## config.mk

```make
export PLATFORM = ihp-sg13g2
export DESIGN_NAME = decode_queue_flat
export DESIGN_NICKNAME = d
export VERILOG_FILES = /design/src/rtl/decode_queue_if.sv /design/src/rtl/decode_queue.sv /design/src/flat_wrapper.sv
export SDC_FILE = /design/constraint.sdc
export NUM_CORES = 2
export LEC_CHECK = 0
export BUFFER_PORTS_ARGS = -buffer_cell sg13g2_buf_2
export CORE_MARGIN = 20
export CORE_UTILIZATION = 25
export DETAILED_ROUTE_END_ITERATION = 8
export PLACE_DENSITY = 0.5
export SETUP_SLACK_MARGIN = 0.2
export SYNTH_ARGS = -nofsm -noshare
export SYNTH_HDL_FRONTEND = slang
export SYNTH_SLANG_ARGS = --single-unit
```

## constraint.sdc

```tcl
create_clock -name clk -period 4.8 [get_ports clk]
set_clock_uncertainty 0.2 [all_clocks]
set_input_delay 0.48 -clock clk [delete_from_list [all_inputs] [get_ports clk]]
set_output_delay 0.48 -clock clk [all_outputs]
set_load 0.005 [all_outputs]
```

## src/rtl/decode_queue_if.sv

```systemverilog
// Signal bundle between fetch (producer), decode_queue, and issue (consumer).
// The slave modport is the queue's own view of the bundle.
interface decode_queue_if #(
    parameter int unsigned DEPTH = 8,
    parameter int unsigned IN_W  = 2,
    parameter int unsigned OUT_W = 2,
    parameter int unsigned CTL_W = 16
);
    localparam int unsigned CW = $clog2(DEPTH + 1);

    logic [IN_W-1:0]              in_valid;
    logic [IN_W-1:0][31:0]        in_instr;
    logic [IN_W-1:0][63:0]        in_pc;
    logic                         in_ready;
    logic [OUT_W-1:0]             out_valid;
    logic [OUT_W-1:0][31:0]       out_instr;
    logic [OUT_W-1:0][63:0]       out_pc;
    logic [OUT_W-1:0][63:0]       out_imm;
    logic [OUT_W-1:0][CTL_W-1:0]  out_ctl;
    logic [OUT_W-1:0]             out_illegal;
    logic                         out_ready;
    logic [CW-1:0]                count;

    modport slave (
        input  in_valid, in_instr, in_pc, out_ready,
        output in_ready, out_valid, out_instr, out_pc, out_imm, out_ctl, out_illegal, count
    );

    modport master (
        output in_valid, in_instr, in_pc, out_ready,
        input  in_ready, out_valid, out_instr, out_pc, out_imm, out_ctl, out_illegal, count
    );
endinterface

```

## src/rtl/decode_queue.sv

```systemverilog
// Multi-lane decode-at-enqueue circular queue between fetch and issue (RV64I+M+Zicsr subset).
// ctl layout: 0 reg_write, 1 mem_access, 2 mem_write, 3 is_imm, 4 branch, 5 jal, 6 jalr,
// 7 word (32-bit ALU op), 8 csr, 9 lui, 10 auipc, 11 mul/div, 14:12 funct3, 15 alt (sub/sra).
module decode_queue #(
    parameter int unsigned DEPTH = 8,
    parameter int unsigned IN_W  = 2,
    parameter int unsigned OUT_W = 2
) (
    input logic           clk,
    input logic           rst_n,
    input logic           flush,
    decode_queue_if.slave bus
);
    localparam int unsigned PW    = $clog2(DEPTH);
    localparam int unsigned CW    = $clog2(DEPTH + 1);
    localparam int unsigned CTL_W = 16;

    localparam logic [CW-1:0] FreeLim  = CW'(DEPTH - IN_W);
    localparam logic [CW-1:0] OutLanes = CW'(OUT_W);

    localparam int unsigned CtlRegWrite = 0;
    localparam int unsigned CtlMem      = 1;
    localparam int unsigned CtlMemWr    = 2;
    localparam int unsigned CtlImm      = 3;
    localparam int unsigned CtlBranch   = 4;
    localparam int unsigned CtlJal      = 5;
    localparam int unsigned CtlJalr     = 6;
    localparam int unsigned CtlWord     = 7;
    localparam int unsigned CtlCsr      = 8;
    localparam int unsigned CtlLui      = 9;
    localparam int unsigned CtlAuipc    = 10;
    localparam int unsigned CtlMul      = 11;
    localparam int unsigned CtlF3       = 12;
    localparam int unsigned CtlAlt      = 15;

    localparam logic [6:0] OpLui    = 7'b0110111;
    localparam logic [6:0] OpAuipc  = 7'b0010111;
    localparam logic [6:0] OpJal    = 7'b1101111;
    localparam logic [6:0] OpJalr   = 7'b1100111;
    localparam logic [6:0] OpBranch = 7'b1100011;
    localparam logic [6:0] OpLoad   = 7'b0000011;
    localparam logic [6:0] OpStore  = 7'b0100011;
    localparam logic [6:0] OpImm    = 7'b0010011;
    localparam logic [6:0] OpImm32  = 7'b0011011;
    localparam logic [6:0] OpReg    = 7'b0110011;
    localparam logic [6:0] OpReg32  = 7'b0111011;
    localparam logic [6:0] OpSystem = 7'b1110011;

    localparam logic [6:0] F7Zero = 7'b0000000;
    localparam logic [6:0] F7Alt  = 7'b0100000;
    localparam logic [6:0] F7Mul  = 7'b0000001;

    typedef struct packed {
        logic             illegal;
        logic [CTL_W-1:0] ctl;
        logic [63:0]      imm;
    } dec_t;

    function automatic dec_t decode(input logic [31:0] ins);
        dec_t        d;
        logic        ok;
        logic        has_f3;
        logic [2:0]  f3;
        logic [6:0]  f7;
        logic [5:0]  f6;
        logic [63:0] imm_i, imm_s, imm_b, imm_u, imm_j, imm_z;
        f3     = ins[14:12];
        f7     = ins[31:25];
        f6     = ins[31:26];
        imm_i  = {{52{ins[31]}}, ins[31:20]};
        imm_s  = {{52{ins[31]}}, ins[31:25], ins[11:7]};
        imm_b  = {{51{ins[31]}}, ins[31], ins[7], ins[30:25], ins[11:8], 1'b0};
        imm_u  = {{32{ins[31]}}, ins[31:12], 12'b0};
        imm_j  = {{43{ins[31]}}, ins[31], ins[19:12], ins[20], ins[30:21], 1'b0};
        imm_z  = {59'b0, ins[19:15]};
        d      = '0;
        ok     = 1'b0;
        has_f3 = 1'b1;
        case (ins[6:0])
            OpLui, OpAuipc: begin
                ok = 1'b1;
                has_f3 = 1'b0;
                d.imm = imm_u;
                d.ctl[CtlRegWrite] = 1'b1;
                d.ctl[CtlImm] = 1'b1;
                d.ctl[CtlLui] = (ins[6:0] == OpLui);
                d.ctl[CtlAuipc] = (ins[6:0] == OpAuipc);
            end
            OpJal: begin
                ok = 1'b1;
                has_f3 = 1'b0;
                d.imm = imm_j;
                d.ctl[CtlRegWrite] = 1'b1;
                d.ctl[CtlJal] = 1'b1;
            end
            OpJalr: begin
                ok = (f3 == 3'b000);
                d.imm = imm_i;
                d.ctl[CtlRegWrite] = 1'b1;
                d.ctl[CtlImm] = 1'b1;
                d.ctl[CtlJalr] = 1'b1;
            end
            OpBranch: begin
                ok = (f3 != 3'b010) && (f3 != 3'b011);
                d.imm = imm_b;
                d.ctl[CtlBranch] = 1'b1;
            end
            OpLoad: begin
                ok = (f3 != 3'b111);
                d.imm = imm_i;
                d.ctl[CtlRegWrite] = 1'b1;
                d.ctl[CtlMem] = 1'b1;
                d.ctl[CtlImm] = 1'b1;
            end
            OpStore: begin
                ok = !f3[2];
                d.imm = imm_s;
                d.ctl[CtlMem] = 1'b1;
                d.ctl[CtlMemWr] = 1'b1;
                d.ctl[CtlImm] = 1'b1;
            end
            OpImm: begin
                // RV64 shift amounts are 6 bits, so the function field is [31:26]
                case (f3)
                    3'b001:  ok = (f6 == 6'b000000);
                    3'b101:  ok = (f6 == 6'b000000) || (f6 == 6'b010000);
                    default: ok = 1'b1;
                endcase
                d.imm = imm_i;
                d.ctl[CtlRegWrite] = 1'b1;
                d.ctl[CtlImm] = 1'b1;
                d.ctl[CtlAlt] = (f3 == 3'b101) && ins[30];
            end
            OpImm32: begin
                ok = (f3 == 3'b000) || ((f3 == 3'b001) && (f7 == F7Zero)) ||
                     ((f3 == 3'b101) && ((f7 == F7Zero) || (f7 == F7Alt)));
                d.imm = imm_i;
                d.ctl[CtlRegWrite] = 1'b1;
                d.ctl[CtlImm] = 1'b1;
                d.ctl[CtlWord] = 1'b1;
                d.ctl[CtlAlt] = (f3 == 3'b101) && ins[30];
            end
            OpReg: begin
                ok = (f7 == F7Zero) || (f7 == F7Mul) ||
                     ((f7 == F7Alt) && ((f3 == 3'b000) || (f3 == 3'b101)));
                d.ctl[CtlRegWrite] = 1'b1;
                d.ctl[CtlMul] = (f7 == F7Mul);
                d.ctl[CtlAlt] = (f7 == F7Alt);
            end
            OpReg32: begin
                ok = ((f7 == F7Zero) && (f3 inside {3'd0, 3'd1, 3'd5})) ||
                     ((f7 == F7Alt) && (f3 inside {3'd0, 3'd5})) ||
                     ((f7 == F7Mul) && (f3 inside {3'd0, 3'd4, 3'd5, 3'd6, 3'd7}));
                d.ctl[CtlRegWrite] = 1'b1;
                d.ctl[CtlWord] = 1'b1;
                d.ctl[CtlMul] = (f7 == F7Mul);
                d.ctl[CtlAlt] = (f7 == F7Alt);
            end
            OpSystem: begin
                // Only CSR ops; register forms carry no immediate (CSR address stays in instr)
                ok = (f3[1:0] != 2'b00);
                d.ctl[CtlRegWrite] = 1'b1;
                d.ctl[CtlCsr] = 1'b1;
                if (f3[2]) begin
                    d.imm = imm_z;
                    d.ctl[CtlImm] = 1'b1;
                end
            end
            default: ok = 1'b0;
        endcase
        if (has_f3) d.ctl[CtlF3 +: 3] = f3;
        if (!ok) d = '0;
        d.illegal = !ok;
        return d;
    endfunction

    logic [31:0]   instr_q [DEPTH];
    logic [63:0]   pc_q    [DEPTH];
    dec_t          dec_q   [DEPTH];
    logic [PW-1:0] head_q, tail_q;
    logic [CW-1:0] count_q;

    logic          in_rdy;
    logic [CW-1:0] n_enq, n_deq;
    logic [PW-1:0] wr_idx [IN_W];
    logic [PW-1:0] rd_idx [OUT_W];
    dec_t          dec_in [IN_W];

    // Ready depends on registered occupancy only, so no path from out_ready
    assign in_rdy = (count_q <= FreeLim);

    always_comb begin
        n_enq = '0;
        for (int j = 0; j < IN_W; j++) begin
            if (bus.in_valid[j]) n_enq = n_enq + CW'(1);
            wr_idx[j] = tail_q + PW'(j);
            dec_in[j] = decode(bus.in_instr[j]);
        end
        if (!in_rdy) n_enq = '0;
        n_deq = '0;
        if (bus.out_ready) n_deq = (count_q < OutLanes) ? count_q : OutLanes;
    end

    always_ff @(posedge clk or negedge rst_n) begin
        if (!rst_n) begin
            head_q  <= '0;
            tail_q  <= '0;
            count_q <= '0;
            for (int i = 0; i < DEPTH; i++) begin
                instr_q[i] <= '0;
                pc_q[i]    <= '0;
                dec_q[i]   <= '0;
            end
        end else if (flush) begin
            head_q  <= '0;
            tail_q  <= '0;
            count_q <= '0;
        end else begin
            if (in_rdy) begin
                for (int j = 0; j < IN_W; j++) begin
                    if (bus.in_valid[j]) begin
                        instr_q[wr_idx[j]] <= bus.in_instr[j];
                        pc_q[wr_idx[j]]    <= bus.in_pc[j];
                        dec_q[wr_idx[j]]   <= dec_in[j];
                    end
                end
            end
            head_q  <= head_q + PW'(n_deq);
            tail_q  <= tail_q + PW'(n_enq);
            count_q <= count_q + n_enq - n_deq;
        end
    end

    always_comb begin
        bus.out_valid   = '0;
        bus.out_instr   = '0;
        bus.out_pc      = '0;
        bus.out_imm     = '0;
        bus.out_ctl     = '0;
        bus.out_illegal = '0;
        for (int i = 0; i < OUT_W; i++) begin
            rd_idx[i]          = head_q + PW'(i);
            bus.out_valid[i]   = (count_q > CW'(i));
            bus.out_instr[i]   = instr_q[rd_idx[i]];
            bus.out_pc[i]      = pc_q[rd_idx[i]];
            bus.out_imm[i]     = dec_q[rd_idx[i]].imm;
            bus.out_ctl[i]     = dec_q[rd_idx[i]].ctl;
            bus.out_illegal[i] = dec_q[rd_idx[i]].illegal;
        end
    end

    assign bus.in_ready = in_rdy;
    assign bus.count    = count_q;
endmodule
```

## src/flat_wrapper.sv

```systemverilog
// flat-port wrapper written by rule: the top's interface ports become plain ports
module decode_queue_flat 
#(
    parameter int unsigned DEPTH = 8,
    parameter int unsigned IN_W  = 2,
    parameter int unsigned OUT_W = 2
)
  (clk, rst_n, flush, bus_in_valid, bus_in_instr, bus_in_pc, bus_out_ready, bus_in_ready, bus_out_valid, bus_out_instr, bus_out_pc, bus_out_imm, bus_out_ctl, bus_out_illegal, bus_count);
  decode_queue_if #(.DEPTH(DEPTH), .IN_W(IN_W), .OUT_W(OUT_W)) bus_i ();
  input logic clk;
  input logic rst_n;
  input logic flush;
  input wire logic [$bits(bus_i.in_valid)-1:0] bus_in_valid;
  input wire logic [$bits(bus_i.in_instr)-1:0] bus_in_instr;
  input wire logic [$bits(bus_i.in_pc)-1:0] bus_in_pc;
  input wire logic [$bits(bus_i.out_ready)-1:0] bus_out_ready;
  output wire logic [$bits(bus_i.in_ready)-1:0] bus_in_ready;
  output wire logic [$bits(bus_i.out_valid)-1:0] bus_out_valid;
  output wire logic [$bits(bus_i.out_instr)-1:0] bus_out_instr;
  output wire logic [$bits(bus_i.out_pc)-1:0] bus_out_pc;
  output wire logic [$bits(bus_i.out_imm)-1:0] bus_out_imm;
  output wire logic [$bits(bus_i.out_ctl)-1:0] bus_out_ctl;
  output wire logic [$bits(bus_i.out_illegal)-1:0] bus_out_illegal;
  output wire logic [$bits(bus_i.count)-1:0] bus_count;
  assign bus_i.in_valid = bus_in_valid;
  assign bus_i.in_instr = bus_in_instr;
  assign bus_i.in_pc = bus_in_pc;
  assign bus_i.out_ready = bus_out_ready;
  assign bus_in_ready = bus_i.in_ready;
  assign bus_out_valid = bus_i.out_valid;
  assign bus_out_instr = bus_i.out_instr;
  assign bus_out_pc = bus_i.out_pc;
  assign bus_out_imm = bus_i.out_imm;
  assign bus_out_ctl = bus_i.out_ctl;
  assign bus_out_illegal = bus_i.out_illegal;
  assign bus_count = bus_i.count;
  decode_queue #(.DEPTH(DEPTH), .IN_W(IN_W), .OUT_W(OUT_W)) u_core (.clk(clk), .rst_n(rst_n), .flush(flush), .bus(bus_i));
endmodule
```

==> results by stage <==
Status:
- The flow ran to the end, but the final reports show violations.
- The checks that failed: fanout limit.

Placement:
- At the end of routability-driven placement, the weighted congestion stood at 0.518.
- Buffers placed on the I/O ports in this run total 558.
- The estimated wirelength of the detail-placed design is 358 mm.
- After detailed placement, the total cell area comes to 135000 um2.
- The cell count after placement is 8215.

Clock tree:
- Clock-pin slew was measured on the worst setup and hold paths at 0.03 ns.
- The maximum level of the CTS H-tree is 5.
- The buffer depth of the longest clock path is 4.
- The number of gates resized after CTS is 0.
- The CTS tree is built.
- Buffers inserted during clock tree synthesis total 196.
- The CTS root buffer is sg13g2_buf_16.
- The number of buffers inserted by hold repair at cts is 216.
- After clock tree synthesis, the setup repair step added 0 buffers.
- The later pin in the worst-skew pair is clocked with a latency of 0.45 ns.
- The tree built by TritonCTS fans out to 1170 sinks.

Layout:
- The final design area excluding fillers is 148000 um2.
- The commonest non-fill, non-tap cell in the layout is sg13g2_buf_1.
- From synthesis to final layout, the design area changed by 13.9%.
- Leaving out fill and tap cells, the most frequent cells in the layout are 1251 x sg13g2_buf_1, 1170 x sg13g2_dfrbpq_1, 1119 x sg13g2_o21ai_1.
- The filler-free cell count of the finished design is 8658.
- The filler cells instantiated in the layout total 34.3k.
- In the final layout, the share of cells above drive strength 1 is 10.1%.
- The layout net count is 8829.

Detailed routing:
- The routed design uses 215 mm of Metal3 wire.
- The amount of wire on Metal4 after detailed routing is 26.3 mm.
- The routed layout has 68.2k vias.
- The total iterations of the first detailed-routing run is 5.
- The DRC violations left is 0.
- Once detail routing completed, the nets flagged for antenna violations numbered 0.
- For this block, the routed nets add up to 460 mm of wire.
- For this block, wires on Metal2 add up to 216 mm.
- Dividing the detail-routed wire length by the instance count gives 53.1 um.
- For this block, the initial DRC count from the detailed router was 5229.
- The mean number of vias per cell is 7.87.

Global route:
- The initial antenna violation count is 25.
- The overall fraction of global-route tracks in use is 9.80%.
- The number of global-route vias before repair is 68.1k.
- The first-pass GRT wire length is 634 mm.
- Summed over all layers, the global routing overflow is 0.
- Entering global routing, the biggest net connects 17 pins.

Min path:
- The cell depth of the worst hold path is 2.
- In this run the worst hold path is classified as flip-flop to flip-flop.

Floorplan:
- Row generation in the floorplan step produced 190 rows.
- The full die area is 580000 um2.
- For this design the top-level I/O count stands at 559.
- The floorplan die height is 761 um.
- The number of well taps is 0.
- The initial utilization of the core area, before any placement, comes to 25.1%.
- The die width is 761 um.
- The total core area is 518000 um2.

Timing:
- The worst hold slack across all endpoints is 0.0805 ns.
- The slew at the pin closest to its max-slew limit is 1.27 ns.
- Setup violations remaining at the end of the flow were counted as 0.
- Subtracting the final worst setup slack from the clock period gives 3.75 ns.
- The fraction of the cycle the final worst path needs is 78.1%.
- The total negative setup slack is 0 ns.
- The number of max-fanout violations in the final report came to 4.
- Timing would allow up to 267 MHz.
- Setup repair after global routing left no endpoint under its margin.
- The hold violation total from the final report came to 0.
- In this run the tightest slew margin relative to its limit is 49.5%.
- The number of max-slew violations in the final report is 0.

Synth:
- Synthesis produced a netlist with a net count of 7687.
- Of all cell types, the one taking the most synthesized area is sg13g2_dfrbpq_1.
- The share of the Yosys chip area taken by registers is 44.1%.
- After synthesis, the netlist uses 38 different library cells.
- Sorting the synthesized cells by area gives the leading types as sg13g2_dfrbpq_1 44%, sg13g2_mux2_1 11%, sg13g2_a22oi_1 8.8%.
- After synthesis the cells add up to 130000 um2.
- The register bit total from synthesis is 1170.
- The top-area cell type share of the netlist area is 44.1%.
- For this run, the number of Yosys warnings is 1.
- Among all flip-flop cells after synthesis, the most frequent one is sg13g2_dfrbpq_1.
- The synthesized instance count is 7489.
- In this run the mean area of a mapped cell was 17.4 um2.

Critical path:
- The nature of the critical path startpoint is a flip-flop.
- The worst setup path is captured at an output port.
- The arrival time reported for the critical path endpoint is 3.07 ns.
- The highest fanout seen on the critical path is 8.
- The cell count of the worst reg-to-reg path is 9.
- The critical path is of the flip-flop to output port type.
- The worst path required time is 4.12 ns.

Power and ir drop:
- The static power due to leakage is 24000 nW.
- Power spread over the standard cell area amounts to 291 nW/um2.
- The maximum vdd drop is 0.00860 V.

Flow run:
- The number of max-cap violations is 0.
-- power breakdown --
part | total [W] | internal [W] | switching [W]
clock | 0.00979 | 0.00634 | 0.00343
combinational | 0.0139 | 0.00666 | 0.00727
sequential | 0.0194 | 0.0179 | 0.00146
-- path summary, 6_finish.rpt --
check,startpoint,end,slack [ns]
max,u_core.head_q[2],bus_out_instr[27],1.05
min in group asynchronous,rst_n,u_core.instr_q[252],0.30
min,u_core.pc_q[175],u_core.pc_q[175],0.08
max reg2reg,u_core.tail_q[1],u_core.pc_q[348],1.49
min reg2reg,u_core.pc_q[175],u_core.pc_q[175],0.08
max in group asynchronous,rst_n,u_core.dec_q[352],2.88
-- synthesized netlist by cell type, types with 60 or more instances --
| master | number |
|---|---|
| sg13g2_mux4_1 | 286 |
| sg13g2_a21oi_1 | 129 |
| sg13g2_a22oi_1 | 1055 |
| sg13g2_nand3_1 | 124 |
| sg13g2_buf_2 | 263 |
| sg13g2_dfrbpq_1 | 1170 |
| sg13g2_nor2_1 | 238 |
| sg13g2_nand2_1 | 983 |
| sg13g2_nor2b_1 | 60 |
| sg13g2_a221oi_1 | 120 |
| sg13g2_buf_4 | 75 |
| sg13g2_o21ai_1 | 1119 |
| sg13g2_buf_1 | 778 |
| sg13g2_mux2_1 | 773 |
-- kinds of logic after synthesis --
family,synth area share (%)
XOR/XNOR,0.156
multiplexers,19.2
buffers and inverters,7.77
AND/OR/NAND/NOR,9.58
flip-flops,44.1
AO/OA/AOI/OAI,19.3
-- routing by layer --
layer,vias up,GRT usage (%),part of all wire (%)
Metal4,100,0.679,5.7
Metal1,31000,-,-
Metal2,34000,22.2,47
Metal3,3072,16.6,47
Metal5,-,0.199,0.54
-- state kept, by name, summed over array words and instances (netlist names) --
register          count
u_core.dec_q        392
u_core.head_q         3
u_core.bus.count      4
u_core.tail_q         3
u_core.instr_q      256
u_core.pc_q         512
-- critical path, cell delays in order, from the launching register on --
cell and delay, ns:
sg13g2_dfrbpq_1 0.32, sg13g2_buf_1 0.41, sg13g2_buf_1 0.47, sg13g2_buf_1 0.46, sg13g2_buf_1 0.45, sg13g2_mux4_1 0.37, sg13g2_buf_2 0.11
-- per-stage QoR --
stage               setup slack (ns)  power [W]  util, %
finish                          1.05     0.0431     28.6
global route                   0.699     0.0449     28.6
CTS                            0.877     0.0431     28.6
detailed placement              1.20     0.0332     26.1
global placement                1.17     0.0329     26.1
floorplan                       2.71     0.0277        -
-- area by class of cell --
class / instances / area (um2) / area share (%)
timing repair buffer: 2088 / 18300 / 12.4
clock buffer: 209 / 9480 / 6.40
inverter: 52 / 285 / 0.192
sequential: 1170 / 57300 / 38.7
multi-input combinational: 5123 / 62700 / 42.3
clock inverter: 4 / 25.4 / 0.0171
antenna: 12 / 65.3 / 0.0441
No activity file was read; power rests on OpenSTA's default activity.
